File: src/rtl/fifo_rd_upsizer.sv
// Read-side consumer for the async FIFO: drains narrow words and packs RATIO of them
// into one wide word on a valid/ready output, with a flush that emits a partial word.
module fifo_rd_upsizer #(
  parameter  int DATA_WIDTH = 32,
  parameter  int RATIO      = 4,
  localparam int CNT_WIDTH  = $clog2(RATIO) + 1
) (
  input  logic                        clk,
  input  logic                        rst,
  input  logic                        fifoEmpty,
  input  logic [DATA_WIDTH-1:0]       fifoRData,
  output logic                        fifoREn,
  input  logic                        flush,
  output logic                        outValid,
  input  logic                        outReady,
  output logic [DATA_WIDTH*RATIO-1:0] outData,
  output logic [CNT_WIDTH-1:0]        outCount
);

  localparam int                   IDX_WIDTH = $clog2(RATIO);
  localparam logic [IDX_WIDTH-1:0] LAST_IDX  = IDX_WIDTH'(RATIO - 1);

  logic [DATA_WIDTH-1:0]       acc_q [RATIO-1];
  logic [IDX_WIDTH-1:0]        acc_cnt_q, acc_cnt_d;
  logic                        flush_pend_q, flush_pend_d;
  logic                        out_valid_q, out_valid_d;
  logic [DATA_WIDTH*RATIO-1:0] out_data_q, out_data_d;
  logic [CNT_WIDTH-1:0]        out_count_q, out_count_d;

  logic out_free, last_lane, rd_en, load_full, load_flush;

  assign out_free   = !out_valid_q || outReady;
  assign last_lane  = (acc_cnt_q == LAST_IDX);
  // The FIFO pointer is unguarded, so a read is only ever issued with data present.
  assign rd_en      = !rst && !fifoEmpty && !flush_pend_q && (!last_lane || out_free);
  assign load_full  = rd_en && last_lane;
  assign load_flush = flush_pend_q && out_free && (acc_cnt_q != '0);

  // NOTE: every variable gets a default at the top of always_comb so no latch is inferred.
  always_comb begin
    acc_cnt_d    = acc_cnt_q;
    flush_pend_d = flush_pend_q;
    out_valid_d  = out_valid_q;
    out_data_d   = out_data_q;
    out_count_d  = out_count_q;

    if (load_full || load_flush) begin
      acc_cnt_d = '0;
    end else if (rd_en) begin
      acc_cnt_d = acc_cnt_q + 1'b1;
    end

    // A pending flush retires once the partial word is out, or at once if nothing is held.
    if (flush_pend_q) begin
      flush_pend_d = !(load_flush || (acc_cnt_q == '0));
    end else begin
      flush_pend_d = flush;
    end

    if (load_full) begin
      out_data_d = '0;
      for (int i = 0; i < RATIO - 1; i++) begin
        out_data_d[i*DATA_WIDTH +: DATA_WIDTH] = acc_q[i];
      end
      out_data_d[(RATIO-1)*DATA_WIDTH +: DATA_WIDTH] = fifoRData;
      out_count_d = CNT_WIDTH'(RATIO);
      out_valid_d = 1'b1;
    end else if (load_flush) begin
      out_data_d = '0;
      for (int i = 0; i < RATIO - 1; i++) begin
        if (i < int'(acc_cnt_q)) begin
          out_data_d[i*DATA_WIDTH +: DATA_WIDTH] = acc_q[i];
        end
      end
      out_count_d = CNT_WIDTH'(acc_cnt_q);
      out_valid_d = 1'b1;
    end else if (outReady) begin
      out_valid_d = 1'b0;
    end
  end

  // NOTE: sequential state is written only with non-blocking assignments.
  always_ff @(posedge clk) begin
    if (rst) begin
      acc_cnt_q    <= '0;
      flush_pend_q <= 1'b0;
      out_valid_q  <= 1'b0;
      out_data_q   <= '0;
      out_count_q  <= '0;
    end else begin
      acc_cnt_q    <= acc_cnt_d;
      flush_pend_q <= flush_pend_d;
      out_valid_q  <= out_valid_d;
      out_data_q   <= out_data_d;
      out_count_q  <= out_count_d;
    end
  end

  // NOTE: the accumulator lanes have no reset; acc_cnt_q masks every lane not yet written.
  always_ff @(posedge clk) begin
    for (int i = 0; i < RATIO - 1; i++) begin
      if (rd_en && (acc_cnt_q == IDX_WIDTH'(i))) begin
        acc_q[i] <= fifoRData;
      end
    end
  end

  assign fifoREn  = rd_en;
  assign outValid = out_valid_q;
  assign outData  = out_data_q;
  assign outCount = out_count_q;

endmodule

File: config.mk
export PLATFORM = ihp-sg13g2
export DESIGN_NAME = fifo_rd_upsizer
export DESIGN_NICKNAME = d
export VERILOG_FILES = /design/src/rtl/fifo_rd_upsizer.sv
export SDC_FILE = /design/constraint.sdc
export NUM_CORES = 1
export LEC_CHECK = 0
export BUFFER_PORTS_ARGS = -buffer_cell sg13g2_buf_2
export CORE_MARGIN = 25
export CORE_UTILIZATION = 40
export CTS_CLUSTER_DIAMETER = 150
export DETAILED_ROUTE_END_ITERATION = 16
export GPL_TIMING_DRIVEN = 0
export MAX_ROUTING_LAYER = Metal4
export PLACE_DENSITY = 0.72
export SETUP_SLACK_MARGIN = 0.2
export SLEW_MARGIN = 20
export SYNTH_ARGS = -nofsm -noshare
export SYNTH_HDL_FRONTEND = slang
export SYNTH_SLANG_ARGS = --single-unit
export TNS_END_PERCENT = 30
File: constraint.sdc
create_clock -name clk -period 1.3 [get_ports clk]
set_input_delay 0.195 -clock clk [delete_from_list [all_inputs] [get_ports clk]]
set_output_delay 0.195 -clock clk [all_outputs]
set_load 0.03 [all_outputs]
==> metrics, run 1 <==
via count of the first global-routing pass=8182; io pins=between 150 and 200; Finished Core Util=~60%; cts bufs inserted=38; DP HPWL=around 36 mm; CP bufs+invs=7; height of the die=263 um; Post-CTS Hold Buffers=0; I/O Buffers=169; grt total ovfl=0; H-tree lvl count=3; per-cell routed wire length=33.4 um; pin count of the biggest net entering global routing=9; synth-to-layout area growth=47.0%; Critical-path top delay cell=dfrbpq_1; Worst setup EP type=flip-flop; Most common cell on crit path=buf_16; row count=55; fmax=approximately 0.76 GHz; clock power share=between 30% and 40%; die width=263 um; Final ANT Viol Nets=0; Setup-failing EPs final=4; Worst IR Drop VDD=36.7 mV; clock skew=~0.0075 ns; post-route non-filler standard cell count=1398; slew margin rel.=between 80% and 90%; RSZ-0062 raised after global routing=yes; Synth Cell Area=between 15000 and 20000 um2; Sw Share=16.1%; drt total wl=46.7 mm; Via density=about 5.5; period utilisation layout=102%; clock-pin slew on the worst setup and hold paths=~0.03 ns; max-cap violations=0; Worst path max stage delay=roughly 0.18 ns; fin area=about 27000 um2; Multi-input gate area=~5600 um2; vias=between 7000 and 8000; DR iter-0 viols=approximately 440; Clock Sink Count=about 230; Placed Area=around 22000 um2; final hold violation count=0; Critical Path AT=~1.5 ns; Synth Instances=between 800 and 900; FF-to-FF setup slack=-0.02 ns; TritonCTS clock tree=done; PnR worst setup slack=-0.0228 ns; Core Area=~44000 um2; Syn. warnings=2; Critical Path Fanout Max=8; well tap count=0; Ant. Diodes=0; pwr dens=~700 nW/um2; Overall Power=around 0.019 W; design internal power=roughly 0.016 W; sequential power share=around three fifths; share of cells above drive strength 1=~30%; Seq/Total Area, Yosys=62.5%; CP cell instances=buf_8 > buf_16 > o21ai_1 > o21ai_1 > buf_2 > and2_2 > buf_8 > buf_16 > buf_16 > buf_16 > o21ai_1; pins over their fanout limit=0; Setup CP Type=flip-flop to flip-flop; GRT Util Overall=11.9%; delay-heaviest family, CP=buffers and inverters; min Tclk post-route=~1.3 ns; first-pass GRT wire length=about 66 mm; placed cell count=roughly 1300; count of cell types in the netlist=25; CTS Root Cell=buf_8; Final nets=1433; Worst setup SP type=flip-flop; Gate power share=between 7 and 8%; Die Area=between 60000 and 70000 um2; initial antenna violation count=0; NetSw=between 0.003 and 0.004 W; Hold/Removal Path Class=input pin to flip-flop; Initial Utilization=~41%; Placer Congestion=a little under 0.7; Max Slew Vio Count=0; fillers=about 2100; Slew @ Worst Pin=approximately 0.32 ns; Sequential Area=11300 um2; Mean Syn Cell Area=21.7 um2; outcome=finished with violations; detailed-router iteration count before antenna repair=4; Req. time, crit path=1.44 ns; worst-case clock buffer depth=3; Pleak=1360 nW; failing checks=negative setup slack; DRC viols=0; worst-skew pair later-pin latency=between 0.2 and 0.3 ns; FF+latch count, synth=231
tightest hold or removal path: stages:
cell and delay, ns:
buf_2 0.08, nand2_2 0.03, o21ai_1 0.04
cell usage in the layout, fill, tap and decap left out, drive strengths merged:
| master | count |
|---|---|
| buf | 407 |
| tiehi | 231 |
| dfrbpq | 231 |
| nand2 | 196 |
| o21ai | 134 |
| mux2 | 98 |
| nand4 | 64 |
| nor2 | 8 |
| inv | 5 |
| a21oi | 5 |
| nor2b | 4 |
| or2 | 3 |
| nand3b | 3 |
| nor3 | 3 |
| and2 | 3 |
| nand2b | 1 |
| and4 | 1 |
| nor4 | 1 |
flip-flops by register name, indices dropped and copies added, names as in the netlist:
register      cells
flush_pend_q      1
outValid          1
outCount          3
outData         128
acc_q            96
acc_cnt_q         2
logic make-up (layout without fill, tap and decap cells):
logic type	Yosys count	after routing	share of synthesized area (%)
flip-flops	231	231	62.5
buffers and inverters	77	412	7.45
AND/OR/NAND/NOR	287	287	13.2
other	1	231	0.0401
AO/OA/AOI/OAI	139	139	6.97
multiplexers	98	98	9.82
cell type report:
type	instances	area share (%)
Clock buffer	41	6.25
Multi-Input combinational cell	524	21.0
Clock inverter	1	0.0204
Inverter	4	0.0818
Sequential cell	231	42.5
Buffer	73	7.41
Timing Repair Buffer	293	16.4
Tie cell	231	6.30
power groups by stage:
stage | combinational, W | clock, W | sequential, W
6_report | 0.00143 | 0.00620 | 0.0110
5_1_grt | 0.00153 | 0.00650 | 0.0111
4_1_cts | 0.00125 | 0.00623 | 0.0110
3_5_place_dp | 0.00106 | 0 | 0.0111
3_3_place_gp | 0.000988 | 0 | 0.0110
2_1_floorplan | 0.000739 | 0 | 0.0110
worst paths after layout:
kind	from	end	depth (start not counted)
worst max register to register	flush_pend_q	outData[41]	11
worst min register to register	acc_q[0][67]	outData[67]	2
worst max-delay path	flush_pend_q	outData[41]	11
worst min-delay path	fifoRData[20]	outData[116]	3
metrics by stage:
stage               TNS (ns)  hold slack [ns]  worst slack (ns)
finish               -0.0406           0.0951           -0.0228
floorplan                  0            0.263             0.246
detailed placement    -79.06            0.277            -0.554
CTS                        0           0.0725            0.0361
global route           -1.26           0.0760           -0.0614
global placement      -0.415            0.272           -0.0293
synthesized netlist by cell type:
master      n  area (um2)
nand3b_1    3        38.1
nand2_2     1        10.9
buf_4       5        72.6
o21ai_1   134        1220
tiehi       1        7.26
buf_8      31         731
nor2_1      7        50.8
a21oi_1     5        45.4
nor2_2      1        10.9
nand2b_1    1        9.07
dfrbpq_1  231       11300
nor4_2      1        21.8
nand4_1    64         697
and4_1      1        14.5
or2_1       3        27.2
nor3_1      2        18.1
buf_2      14         127
mux2_1     98        1780
nor2b_1     4        36.3
buf_16      6         272
nand2_1   195        1420
inv_1       4        21.8
and2_1      3        27.2
nor3_2      1        16.3
buf_1      17         123
layer usage:
metal / track usage [%] / up-vias / wire length [um]
Metal1: - / 3971 / -
Metal2: 20.8 / 3574 / 25100
Metal3: 14.0 / 149 / 20800
Metal4: 0.169 / 0 / 843
Metal5: - / - / 0
timing repair:
| item | in CTS | in global routing |
|---|---|---|
| setup buffers | 36 | 21 |
| endpoints found under the setup margin | 226 | 216 |
| resized for setup | 182 | 125 |
| pin swaps | 88 | 73 |
(Power assumes the default switching activity.)
==> inputs of run 2 (changes only) <==
Settings changed: PLACE_DENSITY 0.72 to not set.
==> run 2 against run 1 <==
Compared with the run above:
- the run now ends clean
- cell count fell by 0.64%
- hold slack about the same
- cell area fell by 2.9%
- sequential power about the same
- die area unchanged
- via count decreased by 1.4%
- combinational power shrank 3%
- clock-buffer cell count unchanged
- routed wire length is 3.9% lower
==> metrics, run 2 (synthesis gave the netlist of run 1 again) <==
fmax=just under 0.8 GHz; io pins=170; Setup CP Type=flip-flop to flip-flop; Critical-path top delay cell=dfrbpq_2; commonest non-fill, non-tap cells in the layout=tiehi (231), dfrbpq_1 (228), buf_2 (207); NetSw=0.00298 W; CP startpoint=acc_cnt_q[0]; initial antenna violation count=0; CTS Root Cell=buf_8; Sequential Area=11300 um2; Req. time, crit path=1.45 ns; clock skew=about 0.012 ns; fillers=2225; pre-CTS setup slack=-0.690 ns; Multi-input gate area=between 5000 and 6000 um2; worst-case clock buffer depth=3; RSZ-0062 raised after global routing=yes; DRC viols=0; Worst path max stage delay=around 0.2 ns; vias=around 7600; Setup-failing EPs final=0; HP Start=fifoRData[18]; TritonCTS clock tree=done; max FFs per register=approximately 130; DR iter-0 viols=409; period utilisation layout=between 90% and 100%; die width=263 um; DP HPWL=~35 mm; design internal power=0.0156 W; CP cell instances=buf_8 > buf_16 > nor2b_2 > o21ai_1 > a21oi_2 > buf_8 > buf_16 > buf_16 > buf_16 > o21ai_1; clock-pin slew on the worst setup and hold paths=~0.030 ns; Final ANT Viol Nets=0; Worst setup EP type=flip-flop; Pleak=1380 nW; cts bufs inserted=38; Worst IR Drop VDD=about 8.5 mV; detailed-router iteration count before antenna repair=5; pin count of the biggest net entering global routing=9; H-tree lvl count=3; post-route non-filler standard cell count=around 1400; Sw Share=between 10% and 20%; drt total wl=roughly 45 mm; I/O Buffers=169; worst-skew pair later-pin latency=~0.3 ns; placed cell count=around 1300; final hold violation count=0; row count=55; pwr dens=~720 nW/um2; grt total ovfl=0; Gate power share=about 7.5%; height of the die=263 um; max-cap violations=0; Worst setup SP type=flip-flop; Die Area=69000 um2; Critical Path AT=1.43 ns; Ant. Diodes=0; first-pass GRT wire length=about 65 mm; Slew @ Worst Pin=~0.27 ns; sequential power share=59.1%; Max Slew Vio Count=0; outcome=finished clean; Via density=about 5.5; PnR worst setup slack=about 0.012 ns; Initial Utilization=roughly two fifths; Core Area=between 40000 and 50000 um2; per-cell routed wire length=32.3 um; via count of the first global-routing pass=8138; min Tclk post-route=~1.3 ns; Placer Congestion=about 0.67; share of cells above drive strength 1=a little over a quarter; Hold/Removal Path Class=input pin to flip-flop; most common cell after layout, fill and taps aside=tiehi; clock power share=between 30% and 40%; well tap count=0; GRT Util Overall=a little under an eighth; Clock Sink Count=between 200 and 250; worst r2r src=acc_cnt_q[0]; pins over their fanout limit=0; slew margin rel.=89.1%; synth-to-layout area growth=42.7%; Final nets=around 1400; Critical Path Fanout Max=8; Most common cell on crit path=buf_16
-- run 2: cell types whose count changed in the layout (fill, tap and decap cells not counted), sizes merged --
| cell | change |
|---|---|
| buf | -9 |
-- run 2: worst max-delay path, delay by kind of cell, from the launching register on --
| kind | cells | cell delay (ns) |
|---|---|---|
| simple gates | 1 | 0.08 |
| buf+inv | 6 | 0.50 |
| flops | 1 | 0.20 |
| compound gates | 3 | 0.35 |
-- run 2: metal layers --
layer   global-route usage [%]  routed length (um)
Metal2                    20.1               23200
Metal3                    14.2               20700
Metal4                   0.125                 976
Metal5                       -                   0
-- run 2: what timing repair did --
action | in CTS | in global routing
hold buffers | 0 | 0
setup endpoints to repair | 226 | 222
gates resized for setup | 165 | 65
setup buffers | 40 | 8
pin swaps | 85 | 77
endpoints found under the hold margin | 0 | 0
-- run 2: cell type report --
| cell class | instances | share of cell area (%) |
|---|---|---|
| repair buffers | 284 | 15.1 |
| clock inverters | 1 | 0.0211 |
| inverters | 4 | 0.0843 |
| multi-input cells | 524 | 21.1 |
| tie cells | 231 | 6.49 |
| plain buffers | 73 | 6.97 |
| clock buffers | 41 | 6.44 |
| flip-flops and latches | 231 | 43.8 |
-- run 2: power groups by stage --
stage	clock [W]	sequential, W	combinational, W
finish	0.00622	0.0110	0.00139
global route	0.00653	0.0111	0.00149
CTS	0.00626	0.0110	0.00128
detailed placement	0	0.0111	0.00106
global placement	0	0.0111	0.000989
floorplan	0	0.0110	0.000739
-- run 2: worst paths after layout --
kind	end	slack, ns	cells after the start
worst max-delay path	outData[78]	0.01	10
worst min-delay path	outData[114]	0.09	3
worst max register to register	outData[78]	0.01	10
worst min register to register	outData[87]	0.28	2
-- run 2: per-stage QoR --
stage	instance area (um2)	hold slack [ns]	setup TNS [ns]	utilization, %	power [W]
after CTS	25100	0.0652	0	56.9	0.0185
after global routing	25800	0.0757	-3.75	58.6	0.0191
after detailed placement	21800	0.275	-86.13	49.4	0.0121
after floorplan	19800	0.263	0	-	0.0117
after global placement	21300	0.269	-0.354	48.3	0.0120
final	25800	0.0947	0	58.6	0.0186
==> inputs of run 3 (changes only) <==
==> constraint.sdc (replaced) <==
create_clock -name clk -period 1.3 [get_ports clk]
set_input_delay 0 -clock clk [delete_from_list [all_inputs] [get_ports clk]]
set_output_delay 0 -clock clk [all_outputs]
set_load 0.03 [all_outputs]
==> run 3 against run 2 <==
Compared with the run above:
- utilization grew 1.1 points
- fmax is 2.3% higher
- sequential share of layout area down 0.81 points
- cell area up 1.9%
- clock-buffer cell count is the same
- clock power hardly changed
- first-iteration DRC count increased by 5.1%
- global-route usage barely moved
- total power up 0.36%
- routed wire length increased by 0.49%
- critical path type unchanged
==> metrics, run 3 (synthesis gave the netlist of run 1 again) <==
Finished Core Util=between 50% and 60%; die width=263 um; Most common cell on crit path=buf_16; outcome=finished clean; PnR worst setup slack=between 0.04 and 0.05 ns; Worst IR Drop VDD=a little under 9 mV; fin area=between 20000 and 30000 um2; per-cell routed wire length=between 30 and 40 um; Worst setup EP type=flip-flop; Hold/Removal Path Class=input pin to flip-flop; initial antenna violation count=0; HP Start=outReady; Metal3 WL=~21 mm; TritonCTS clock tree=done; Ant. Diodes=0; share of cells above drive strength 1=between 20% and 30%; worst r2r src=acc_cnt_q[0]; pins over their fanout limit=0; design internal power=approximately 0.016 W; sequential power share=about three fifths; Max Slew Vio Count=0; pre-CTS setup slack=-0.690 ns; Clock Sink Count=approximately 230; DR iter-0 viols=430; GRT Util Overall=between 10% and 20%; Core Area=approximately 44000 um2; final hold slack=0.0823 ns; clock-pin slew on the worst setup and hold paths=about 0.030 ns; row count=55; Placed Area=approximately 22000 um2; Critical-path top delay cell=dfrbpq_2; io pins=170; clock power share=33.3%; most common cell after layout, fill and taps aside=tiehi; Placer Congestion=0.665; Pleak=between 1000 and 1500 nW; Setup CP Type=flip-flop to flip-flop; Critical Path AT=approximately 1.4 ns; height of the die=~260 um; Final ANT Viol Nets=0; pin count of the biggest net entering global routing=9; Final nets=1456; synth-to-layout area growth=45.4%; routed wl Metal4=around 1.1 mm; fmax=0.794 GHz; pwr dens=709 nW/um2; clock skew=approximately 0.012 ns; CP startpoint=acc_cnt_q[0]; Gate power share=7.8%; CTS Root Cell=buf_8; Die Area=about 69000 um2; worst-case clock buffer depth=3; commonest non-fill, non-tap cells in the layout=tiehi (231), dfrbpq_1 (229), buf_2 (195); max FFs per register=between 100 and 150; placed cell count=about 1300; Setup-failing EPs final=0; first-pass GRT wire length=~65 mm; grt total ovfl=0; DP HPWL=around 35 mm; final hold violation count=0; H-tree lvl count=3; I/O Buffers=169; via count of the first global-routing pass=approximately 8200; RSZ-0062 raised after global routing=yes; max-cap violations=0; drt total wl=45.1 mm; slew margin rel.=89.6%; max layer used=Metal4; well tap count=0; Critical Path Fanout Max=8; Slew @ Worst Pin=roughly 0.26 ns; min Tclk post-route=1.26 ns; Worst path max stage delay=approximately 0.20 ns; Worst setup SP type=flip-flop; Initial Utilization=41.0%; post-route non-filler standard cell count=1421; period utilisation layout=a little over nine tenths; CP cell instances=buf_8 > buf_16 > nor2b_2 > o21ai_1 > a21oi_2 > buf_8 > buf_16 > buf_16 > buf_16 > o21ai_1; DRC viols=0; Metal2 wire length=approximately 23 mm; worst-skew pair later-pin latency=0.29 ns; Req. time, crit path=between 1 and 1.5 ns; FF-to-FF setup slack=a little over 0.04 ns; Via density=between 5 and 6; vias=between 7000 and 8000; NetSw=between 0.002 and 0.003 W; cts bufs inserted=38; Sw Share=16.0%; detailed-router iteration count before antenna repair=4
[run 3: cell count changes in the layout (fill, tap and decap cells not counted)]
| cell | previous run | this run |
|---|---|---|
| nor2b_2 | 1 | 2 |
| nor2_2 | 3 | 5 |
| nor3_2 | 2 | 1 |
| buf_16 | 84 | 83 |
| dfrbpq_2 | 3 | 2 |
| nor2_1 | 5 | 3 |
| buf_1 | 48 | 58 |
| nor3_1 | 1 | 2 |
| dlygate4sd3_1 | 0 | 36 |
| buf_8 | 51 | 50 |
| nor2b_1 | 3 | 2 |
| dfrbpq_1 | 228 | 229 |
| buf_2 | 207 | 195 |
[run 3: per-layer routing]
metal,GRT usage (%),vias to the layer above
Metal1,-,4026
Metal2,20.1,3546
Metal3,14.1,129
Metal4,0.162,0
Metal5,-,-
[run 3: worst max-delay path: cells and delay by family (launching register included)]
kind | cells | cell delay [ns]
buffers and inverters | 6 | 0.49
AO/OA/AOI/OAI | 3 | 0.33
flip-flops | 1 | 0.20
AND/OR/NAND/NOR | 1 | 0.08
[run 3: layout make-up]
class / count / area [um2]
Clock inverter: 1 / 5.44
Tie cell: 231 / 1680
Inverter: 4 / 21.8
Multi-Input combinational cell: 524 / 5460
Buffer: 73 / 1740
Sequential cell: 231 / 11300
Timing Repair Buffer: 316 / 4440
Fill cell: 2168 / 17800
Clock buffer: 41 / 1660
[run 3: per-stage QoR]
| step | power, W | TNS (ns) |
|---|---|---|
| floorplan | 0.0117 | 0 |
| global placement | 0.0120 | 0 |
| detailed placement | 0.0121 | -73.05 |
| CTS | 0.0186 | 0 |
| global route | 0.0191 | -2.18 |
| finish | 0.0187 | 0 |
[run 3: final timing paths]
check                 endpoint  cells after the start
setup / recovery   outData[78]                     10
hold / removal    acc_cnt_q[0]                      4
setup reg to reg   outData[78]                     10
hold reg to reg    outData[88]                      2
[run 3: repair_timing]
action | CTS | global route
gates resized for setup | 152 | 66
endpoints found under the setup margin | 226 | 226
hold endpoints to repair | 133 | 0
pin swaps | 66 | 89
setup buffers | 32 | 12
hold buffers | 36 | 0
[run 3: power by group through the flow]
stage	logic, W	clock network, W	registers [W]
floorplan	0.000739	0	0.0110
global placement	0.000989	0	0.0111
detailed placement	0.00106	0	0.0111
CTS	0.00131	0.00626	0.0110
global route	0.00156	0.00653	0.0111
finish	0.00146	0.00622	0.0110
